**config.mk**
```make
export PLATFORM = asap7
export DESIGN_NAME = alu_seq
export DESIGN_NICKNAME = d
export VERILOG_FILES = /design/src/rtl/alu_seq.sv
export SDC_FILE = /design/constraint.sdc
export NUM_CORES = 1
export LEC_CHECK = 0
export BUFFER_PORTS_ARGS = -buffer_cell BUFx4_ASAP7_75t_R
export CAP_MARGIN = 15
export CORE_UTILIZATION = 40
export CORNER = BC
export DETAILED_ROUTE_END_ITERATION = 6
export PLACE_DENSITY_LB_ADDON = 0.05
export SLEW_MARGIN = 20
export SYNTH_ARGS = -nofsm -noshare
export SYNTH_HDL_FRONTEND = slang
export SYNTH_SLANG_ARGS = --single-unit
```
**constraint.sdc**
```tcl
# times in ps, capacitances in fF
create_clock -name clk -period 1000 [get_ports clk]
set_clock_uncertainty 5 [all_clocks]
set_input_delay 100 -clock clk [delete_from_list [all_inputs] [get_ports clk]]
set_output_delay 100 -clock clk [all_outputs]
set_load 0.5 [all_outputs]
```
**src/rtl/alu_seq.sv**
```systemverilog
// Sequential ALU for the execute stage: single-cycle logic/arithmetic ops,
// iterative SHL and shift-add MUL, results held until the consumer takes them.
module alu_seq #(
    parameter int WIDTH = 16,
    parameter int SHW   = $clog2(WIDTH)
) (
    input  logic             clk,
    input  logic             rst_n,
    input  logic             in_valid,
    output logic             in_ready,
    input  logic [2:0]       op,
    input  logic [WIDTH-1:0] in_a,
    input  logic [WIDTH-1:0] in_b,
    input  logic             carry_in,
    output logic             out_valid,
    input  logic             out_ready,
    output logic [WIDTH-1:0] result,
    output logic             flag_n,
    output logic             flag_z,
    output logic             flag_c,
    output logic             flag_v,
    output logic             mem_update
);

    localparam logic [1:0] S_IDLE = 2'd0;
    localparam logic [1:0] S_BUSY = 2'd1;
    localparam logic [1:0] S_DONE = 2'd2;

    localparam logic [2:0] OP_ADD = 3'b000;
    localparam logic [2:0] OP_SUB = 3'b001;
    localparam logic [2:0] OP_AND = 3'b010;
    localparam logic [2:0] OP_OR  = 3'b011;
    localparam logic [2:0] OP_XOR = 3'b100;
    localparam logic [2:0] OP_LUI = 3'b101;
    localparam logic [2:0] OP_SHL = 3'b110;
    localparam logic [2:0] OP_MUL = 3'b111;

    localparam logic [SHW:0] MUL_STEPS = (SHW+1)'(WIDTH);
    localparam logic [SHW:0] CNT_ONE   = (SHW+1)'(1);

    logic [1:0]       state_q, state_d;
    logic [2:0]       op_q, op_d;
    logic [SHW:0]     cnt_q, cnt_d;
    logic [WIDTH-1:0] work_q, work_d;    // SHL value, or MUL upper partial product
    logic [WIDTH-1:0] lo_q, lo_d;        // MUL multiplier / lower product half
    logic [WIDTH-1:0] mcand_q, mcand_d;
    logic [WIDTH-1:0] result_q;
    logic             flag_n_q, flag_z_q, flag_c_q, flag_v_q;

    logic             commit;
    logic [WIDTH-1:0] res_new;
    logic             c_new, v_new;

    logic [WIDTH:0]   sum_ext, dif_ext;
    logic [WIDTH-1:0] lui_val;
    logic [WIDTH-1:0] alu_res;
    logic             alu_c, alu_v;

    logic [WIDTH-1:0] shl_next;
    logic [WIDTH:0]   mul_sum;
    logic [WIDTH-1:0] mul_hi, mul_lo;
    logic [SHW-1:0]   shl_amt;

    // Single-cycle datapath, evaluated directly on the request operands
    always_comb begin
        sum_ext = {1'b0, in_a} + {1'b0, in_b} + {{WIDTH{1'b0}}, carry_in};
        dif_ext = {1'b0, in_a} - {1'b0, in_b};
        lui_val = {in_b[WIDTH/2-1:0], {(WIDTH/2){1'b0}}};
        alu_res = '0;
        alu_c   = 1'b0;
        alu_v   = 1'b0;
        case (op)
            OP_ADD: begin
                alu_res = sum_ext[WIDTH-1:0];
                alu_c   = sum_ext[WIDTH];
                alu_v   = (in_a[WIDTH-1] == in_b[WIDTH-1]) &&
                          (sum_ext[WIDTH-1] != in_a[WIDTH-1]);
            end
            OP_SUB: begin
                alu_res = dif_ext[WIDTH-1:0];
                alu_c   = dif_ext[WIDTH];
                alu_v   = (in_a[WIDTH-1] != in_b[WIDTH-1]) &&
                          (dif_ext[WIDTH-1] != in_a[WIDTH-1]);
            end
            OP_AND:  alu_res = in_a & in_b;
            OP_OR:   alu_res = in_a | in_b;
            OP_XOR:  alu_res = in_a ^ in_b;
            OP_LUI:  alu_res = lui_val;
            default: alu_res = in_a;
        endcase
    end

    // Iterative step logic: SHL shifts one bit, MUL adds then shifts right
    always_comb begin
        shl_next = {work_q[WIDTH-2:0], 1'b0};
        mul_sum  = {1'b0, work_q} + (lo_q[0] ? {1'b0, mcand_q} : {(WIDTH+1){1'b0}});
        mul_hi   = mul_sum[WIDTH:1];
        mul_lo   = {mul_sum[0], lo_q[WIDTH-1:1]};
        shl_amt  = in_b[SHW-1:0];
    end

    always_comb begin
        state_d = state_q;
        op_d    = op_q;
        cnt_d   = cnt_q;
        work_d  = work_q;
        lo_d    = lo_q;
        mcand_d = mcand_q;
        commit  = 1'b0;
        res_new = result_q;
        c_new   = flag_c_q;
        v_new   = flag_v_q;

        case (state_q)
            S_IDLE: begin
                if (in_valid) begin
                    op_d = op;
                    if (op == OP_MUL) begin
                        mcand_d = in_a;
                        lo_d    = in_b;
                        work_d  = '0;
                        cnt_d   = MUL_STEPS;
                        state_d = S_BUSY;
                    end else if (op == OP_SHL && shl_amt != '0) begin
                        work_d  = in_a;
                        cnt_d   = {1'b0, shl_amt};
                        state_d = S_BUSY;
                    end else begin
                        commit  = 1'b1;
                        res_new = alu_res;
                        c_new   = alu_c;
                        v_new   = alu_v;
                        state_d = S_DONE;
                    end
                end
            end
            S_BUSY: begin
                cnt_d = cnt_q - CNT_ONE;
                if (op_q == OP_MUL) begin
                    work_d = mul_hi;
                    lo_d   = mul_lo;
                    if (cnt_q == CNT_ONE) begin
                        commit  = 1'b1;
                        res_new = mul_lo;
                        c_new   = |mul_hi;
                        v_new   = 1'b0;
                        state_d = S_DONE;
                    end
                end else begin
                    work_d = shl_next;
                    if (cnt_q == CNT_ONE) begin
                        commit  = 1'b1;
                        res_new = shl_next;
                        c_new   = work_q[WIDTH-1];
                        v_new   = 1'b0;
                        state_d = S_DONE;
                    end
                end
            end
            S_DONE: begin
                if (out_ready) begin
                    state_d = S_IDLE;
                end
            end
            default: state_d = S_IDLE;
        endcase
    end

    always_ff @(posedge clk or negedge rst_n) begin
        if (!rst_n) begin
            state_q  <= S_IDLE;
            op_q     <= OP_ADD;
            cnt_q    <= '0;
            work_q   <= '0;
            lo_q     <= '0;
            mcand_q  <= '0;
            result_q <= '0;
            flag_n_q <= 1'b0;
            flag_z_q <= 1'b0;
            flag_c_q <= 1'b0;
            flag_v_q <= 1'b0;
        end else begin
            state_q <= state_d;
            op_q    <= op_d;
            cnt_q   <= cnt_d;
            work_q  <= work_d;
            lo_q    <= lo_d;
            mcand_q <= mcand_d;
            if (commit) begin
                result_q <= res_new;
                flag_n_q <= res_new[WIDTH-1];
                flag_z_q <= (res_new == '0);
                flag_c_q <= c_new;
                flag_v_q <= v_new;
            end
        end
    end

    assign in_ready   = (state_q == S_IDLE);
    assign out_valid  = (state_q == S_DONE);
    assign mem_update = out_valid && out_ready;
    assign result     = result_q;
    assign flag_n     = flag_n_q;
    assign flag_z     = flag_z_q;
    assign flag_c     = flag_c_q;
    assign flag_v     = flag_v_q;

endmodule

```
Yosys cells after proc, flatten, opt, wreduce, memory -nomap -nowiden
Cells that the tools add are included.
{ "totals": {"ff_bits": 78, "word_cells": 105} }
{ "classes": {"bitwise": 3, "n_addsub": 5, "muxes": 47, "reduce_logical": 16, "n_eq_ne": 23} }
{ "ops": {"columns": ["op", "count"], "rows": [
  ["$mux 16", 14],
  ["$pmux 16 s2", 3],
  ["$pmux 16 s6", 1],
  ["$add 16x16->17", 2],
  ["$add 17x1->17", 1],
  ["$sub 16x16->17", 1],
  ["$and 16x16->16", 1],
  ["$logic_not 16->1", 1],
  ["$or 16x16->16", 1],
  ["$reduce_or 16->1", 1],
  ["$xor 16x16->16", 1],
  ["$eq 3x3->1 const B", 5],
  ["$mux 5", 3],
  ["$mux 1", 14],
  ["$mux 2", 5],
  ["$ne 2x2->1 const B", 5],
  ["$pmux 1 s2", 5],
  ["$pmux 5 s2", 1],
  ["$reduce_and 3->1", 3],
  ["$eq 3x2->1 const B", 2],
  ["$pmux 2 s3", 1],
  ["$reduce_and 6->1", 1],
  ["$eq 5x1->1 const B", 1],
  ["$sub 5x1->5 const B", 1],
  ["14 further kinds", 20]
]} }

Logic depth before layout (Yosys ltp)
Gate-level depths: netlist of the first run.
{ "depth": {"word_depth": 9, "mapped_depth": 19, "mapped_depth_nobuf": 16} }

Worst setup path before layout of the first run
No wires, ideal clock.
{ "synth_timing": {"path_kind": "flip-flop to flip-flop", "startpoint": "reg lo_q[0]", "endpoint": "reg flag_c_q (netlist: flag_c)", "setup_time_ps": 14.6, "arrival_ps": 475.8, "path_buffers": 5, "required_time_ps": 980.4, "setup_slack_ps": 504.6, "stages_incl_launch_ff": 20, "synth_period_minus_slack_ps": 495.4, "cell_sequence": "DFFASRHQNx1 > BUFx2 > BUFx2 > BUFx2 > BUFx2 > BUFx2 > OR3x1 > FAx1 > INVx1 > AO21x1 > AO221x1 > OA211x2 > OA21x2 > OA211x2 > AO21x1 > AO221x1 > AO32x1 > NAND3x1 > OA31x2 > OA21x2"} }
{ "synth_between": {"elab_chain_cells": 6} }
{ "synth_lines": {"columns": ["element", "line", "source"], "rows": [
  ["start, declared", "45", "logic [WIDTH-1:0] lo_q, lo_d;"],
  ["start signal, assigned", "187", "lo_q <= lo_d;"],
  ["$mux 16", "96", "mul_sum = {1'b0, work_q} + (lo_q[0] ? {1'b0, mcand_q} : {(WIDTH+1){1'b0}});"],
  ["$add 16x16->17", "96", null],
  ["$reduce_or 16->1", "145", "c_new = |mul_hi;"],
  ["$mux 1", "142", "if (cnt_q == CNT_ONE) begin"],
  ["$mux 1", "139", "if (op_q == OP_MUL) begin"],
  ["$pmux 1 s2", "114", "case (state_q)"],
  ["end signal, assigned", "193", "flag_c_q <= c_new;"],
  ["end, declared", "48", "logic flag_n_q, flag_z_q, flag_c_q, flag_v_q;"]
]} }
No other way between the ends. The select of a mux whose other input is x is not followed.
A chain may end at the register's enable or synchronous reset.

Worst setup path after layout of the first run
Same ends and word-level chain as after synthesis.

==> results.toml, run 1 <==
[outcome]
run_status = "completed"

[place]
gp_congestion = 0.577
placed_area_um2 = 133
portBuffers = 62
dp_slack_ps = 524
dp_hpwl_mm = 2.69

[timing]
slew_violations = 0
relSlewSlack_pct = 37.3
finalCritPeriodShare_pct = 44.5
worst_pin_slew_ps = 201
finalWorstSetupSlack_ps = 555
period_needed_ps = 445
fmax_ghz = 2.25
setup_violations = 0
tns_ps = 0
whs_ps = 37.2
final-hold-violation-count = 0
rsz0062_at_grt = "no"

[critical_path]
crit_type = "register to register"
critPathMaxFanout = 58
cp_slowest_cell = "OR3x1"
reg2reg_to = "flag_c"
rrSetupSlack_ps = 555
path_cells = "BUFx3 -> OR3x1 -> FAx1 -> INVx1 -> AO21x1 -> AO221x1 -> OA211x2 -> OA21x2 -> OA211x2 -> AO21x1 -> AO221x1 -> AO32x1 -> NAND3x1 -> OA31x2 -> OA21x2"
crit_buf_inv = 2
crit_path_end_kind = "register"
cp-start-kind = "register"
cpPeakStageDelay_ps = 46
critical_path_arrival_ps = 476
critical_path.top_delay_family = "compound AO/OA/AOI/OAI gates"
rr_worst_depth = 15
required_ps = 1031
worst_r2r_startpoint = "lo_q[0]"

[finish]
antenna-diode-count = 0
utilization_pct = 43.4
layout-drive-gt1-share_pct = 35.7
finalNetCount = 1179
final_area_um2 = 135
syn2layout_area_growth_pct = 6.69
nFillCells = 1747

[floorplan]
placementRows = 65
io_pins = 63
die_w_um = 19.8
core_um2 = 312
dieArea_um2 = 392
start_util_pct = 40.7
die_h_um = 19.8

[synth]
netlist_top_cells_area = "DFFASRHQNx1, AO21x1, OA21x2"
syn_area_um2 = 127
async_flop_share_pct = 100
ys.flop_type = "DFFASRHQNx1"
synth.avg_cell_area_um2 = 0.118
synthCells = 1076
synth_top_cell_by_area = "DFFASRHQNx1"
synth_cell_types = 45
yosysSeqAreaShare_pct = 23.0
ys_warn_count = 1
ys_ff_latch = 77
yosys.area.top_type_share_pct = 23.0

[clock_tree]
clkTransAtPathRegs_ps = 19
cts_made_buffers = 9
holdBufCountCts = 0
cts-root-buf = "BUFx4"
cts_max_level = 3
cts_buffer_depth = 2
cts_sinks = 77
cts_resized = 0
cts_tree = "built"
insertion_delay_ps = 50
postCtsSetupRepairBufs = 0

[global_routing]
grt_pass1_vias = 9105
grt_overflow = 0
grt_first_pass_wirelength_mm = 5.32
grt_usage_pct = 11.0
grt_start_max_net_pins = 78

[route]
post-route-drc-count = 0
routed_wl_mm = 3.58
wl_per_cell_um = 2.82
vias_per_cell = 8.17
first_pass_iters = 6
via_count = 10400
drt_first_iter_violations = 330
final_antenna_net_count = 0

[worst_hold_path]
min_to = "lo_q[14]"
min_path_cells = 1
hold_class = "register to register"
min-delay-start = "lo_q[14]"

[pwr]
peakVddDrop_v = 0.00146
power_leakage_nw = 78.6
power-per-cell-area_nw_per_um2 = 7300

[job]
cap_violations = 0
[flip-flops by register name (all words and copies together) (netlist names)]
name	flops
state_q	2
mcand_q	16
flag_v	1
flag_z	1
cnt_q	5
lo_q	16
result	16
work_q	16
flag_c	1
op_q	3
[cell families (layout without fill, tap and decap cells)]
family | after synthesis | after routing | synth area share (%)
compound gates | 391 | 391 | 34.6
xor+xnor | 50 | 50 | 6.33
fa+ha+maj | 30 | 30 | 3.39
buf+inv | 198 | 185 | 9.24
flops | 77 | 77 | 23.0
other cells | 1 | 77 | 0.0345
simple gates | 329 | 329 | 23.4
[metal layers]
layer | share of wire (%) | wire length [um] | vias to the layer above | global-route usage (%)
M4 | 7.1 | 254 | 68 | 1.51
M1 | - | - | 3837 | -
M3 | 50 | 1810 | 533 | 22.9
M7 | 0 | 0 | - | 0
M2 | 40 | 1440 | 5934 | 26.8
M5 | 2.3 | 82 | 0 | 2.22
M6 | 0 | 0 | 0 | 0
[worst max path at each step]
stage / start / end / slack [ps] / depth (start not counted)
after CTS: lo_q[0] / flag_c / 553 / 15
after global placement: in_a[0] / flag_z / 527 / 17
after detailed placement: in_a[0] / flag_z / 524 / 17
after floorplan: lo_q[0] / flag_c / 505 / 19
final: lo_q[0] / flag_c / 555 / 15
after global routing: lo_q[0] / flag_c / 549 / 15
[Yosys cell counts, types with 14 or more instances]
library cell / n
OAI21x1: 21
MAJx2: 25
XOR2x2: 19
INVx1: 100
NAND2x1: 38
AO32x1: 15
AO21x1: 132
NOR2x1: 69
AND2x2: 53
XNOR2x2: 30
OR4x1: 14
AO221x1: 21
OR2x2: 42
DFFASRHQNx1: 77
OA21x2: 67
OA211x2: 52
OR3x1: 55
BUFx2: 85
AOI21x1: 33
AND3x1: 36
[report_power, final]
group	switching, mW	total, mW	internal (mW)
Clock	0.0430	0.0840	0.0410
Combinational	0.285	0.617	0.332
Sequential	0.0931	0.288	0.195
[area by class of cell]
type                    instances  area [um^2]  share of cell area, %
multi-input cells             800         85.9                   63.5
flip-flops and latches         77         29.2                   21.6
repair buffers                 65         6.65                   4.91
inverters                     104         4.62                   3.41
well taps                     130         3.79                   2.80
tie cells                      77         3.37                   2.49
clock buffers                  14         1.65                   1.22
clock inverters                 2        0.175                  0.129
[placed cells by master, fill, tap and decap left out, drive strengths merged, types with 5 or more instances in the layout]
cell,n
INV,106
OAI21,21
AO21,134
DFFASRHQN,77
OA222,7
AND3,36
AND4,9
AOI21,33
OR4,14
XOR2,19
FA,5
OR3,56
OA22,9
AO221,21
OR2,42
OAI22,11
NOR2,69
XNOR2,31
AO32,15
AND2,53
TIEHI,77
OA211,52
MAJ,25
OA21,67
AND5,5
NAND2,38
BUF,79
AO31,5
[per-stage QoR]
stage | std cells | power [mW]
detailed placement | 1252 | 0.904
CTS | 1268 | 0.988
global route | 1269 | 1.02
finish | 1269 | 0.989
floorplan | 1152 | 0.818
global placement | 1252 | 0.905
No activity file was read; power rests on OpenSTA's default activity.
==> run 2, diff against run 1 <==
clock period = 370 ps   (was 1000 ps; I/O delays follow)
==> run 2 against run 1 <==
The run now ends with setup timing unresolved; die area unchanged; largest cell class unchanged; largest power group unchanged; routed wire length down 1.3%; design area up 7.2%; global-route usage down 0.070 points; clock-buffer cell count down 1.
==> results.toml, run 2 (synthesis gave the netlist of run 1 again) <==
[floorplan]
start_util_pct = 40.7
io_pins = 63
dieArea_um2 = 392
placementRows = 65
die_h_um = 19.8
core_um2 = 312
die_w_um = 19.8

[pwr]
power-per-cell-area_nw_per_um2 = 19500
power_mw = 2.83
power_leakage_nw = 87.3
peakVddDrop_v = 0.00500

[critical_path]
rr_worst_depth = 15
reg2reg_to = "flag_c"
required_ps = 401
critPathMaxFanout = 3
critical_path_arrival_ps = 406
crit_type = "register to register"
rrSetupSlack_ps = -5
worst_r2r_startpoint = "lo_q[0]"
crit_path_end_kind = "register"
cp-start-kind = "register"

[route]
drt-m2-wl_mm = 1.45
wl_m3_mm = 1.77
vias_per_cell = 7.96
final_antenna_net_count = 0
drt_first_iter_violations = 321
wl_per_cell_um = 2.57
post-route-drc-count = 0
via_count = 11000
first_pass_iters = 4
routed.top_layer = "M5"
m4_length_um = 248
routed_wl_mm = 3.54

[timing]
finalWorstSetupSlack_ps = -4.87
worst_pin_slew_ps = 218
tns_ps = -4.87
fmax_ghz = 2.67
rsz0062_at_grt = "yes"
slew_violations = 0
relSlewSlack_pct = 31.7
whs_ps = 1.17
period_needed_ps = 375
final-hold-violation-count = 0
setup_violations = 1
finalCritPeriodShare_pct = 101

[finish]
finalNetCount = 1290
layout-drive-gt1-share_pct = 41.4
multiInputGateArea_um2 = 85.9
stdcell_count = 1377
regArea_um2 = 29.2
syn2layout_area_growth_pct = 14.4
antenna-diode-count = 0
final_cell_mix = "AO21x1, BUFx3, INVx1"
nFillCells = 1746
layout_commonest_cell = "AO21x1"

[job]
cap_violations = 0

[global_routing]
grt_first_pass_wirelength_mm = 5.35
grt_usage_pct = 11.0
grt_overflow = 0
grt_pass1_vias = 9470
grt_start_max_net_pins = 78

[place]
gp_congestion = 0.561
dp_cells = 1359
dp_hpwl_mm = 2.76
dp_slack_ps = -28.3
portBuffers = 62

[clock_tree]
cts_buffer_depth = 2
cts_made_buffers = 9
clkTransAtPathRegs_ps = 18
cts-root-buf = "BUFx4"
cts_tree = "built"
insertion_delay_ps = 48
cts_sinks = 77
cts_max_level = 3

[outcome]
failed_checks = "setup timing"
run_status = "finished, violations left"

[worst_hold_path]
hold_class = "input pin to asynchronous set/reset pin"
## run 2: changes by cell type in the layout (fill, tap and decap cells not counted)
cell and change:
BUFx3 +109, BUFx12 +2, AO32x1 -1, AO32x2 +1
BUFx2 -1, BUFx6f +1, BUFx8 -1, INVx3 -1
INVx5 -1
## run 2: timing repair
| action | 4_1_cts | 5_1_grt |
|---|---|---|
| resized for setup | 1 | 2 |
| pin swaps | 5 | 4 |
| hold endpoints to repair | 0 | 2 |
| setup buffers | 3 | 1 |
| hold buffers | 0 | 1 |
| setup endpoints to repair | 3 | 4 |
## run 2: final cells by class
cell class / instances / area share (%)
tap: 130 / 2.61
clock buffer: 13 / 1.24
sequential: 77 / 20.1
inverter: 104 / 3.19
multi-input combinational: 800 / 59.2
timing repair buffer: 176 / 11.3
tie: 77 / 2.32
## run 2: report_power, final
group	switching, mW	internal (mW)	leakage [nW]
sequential	0.214	0.527	8.96
combinational	0.831	1.03	76.8
clock	0.109	0.125	1.52
## run 2: through the flow
step	instance area, um^2	utilization, %
finish	145	46.5
global route	145	46.5
CTS	145	46.5
detailed placement	143	45.8
global placement	143	45.8
floorplan	131	-
## run 2: worst max-delay path by stage
stage,end,start,slack [ps],cells past startpoint
floorplan,flag_c,lo_q[0],-78,19
global placement,flag_z,in_b[0],-27,17
detailed placement,flag_z,in_b[0],-28,17
CTS,flag_c,lo_q[0],-9,15
global route,flag_c,lo_q[0],-18,15
finish,flag_c,lo_q[0],-5,15
## run 2: critical path: stages (launching register included)
cell	delay [ps]
DFFASRHQNx1	47
OR3x1	29
FAx1	22
INVx1	14
AO21x1	18
AO221x1	23
OA211x2	29
OA21x2	18
OA211x2	25
AO21x1	21
AO221x1	27
BUFx3	16
AO31x2	13
NAND3x1	14
OA31x2	22
OA21x2	16
## run 2: metal layers
| layer | global-route usage, % | vias up |
|---|---|---|
| M1 | - | 4056 |
| M2 | 27.0 | 6304 |
| M3 | 22.7 | 535 |
| M4 | 1.33 | 68 |
| M5 | 2.01 | 0 |
| M6 | 0 | 0 |
| M7 | 0 | - |
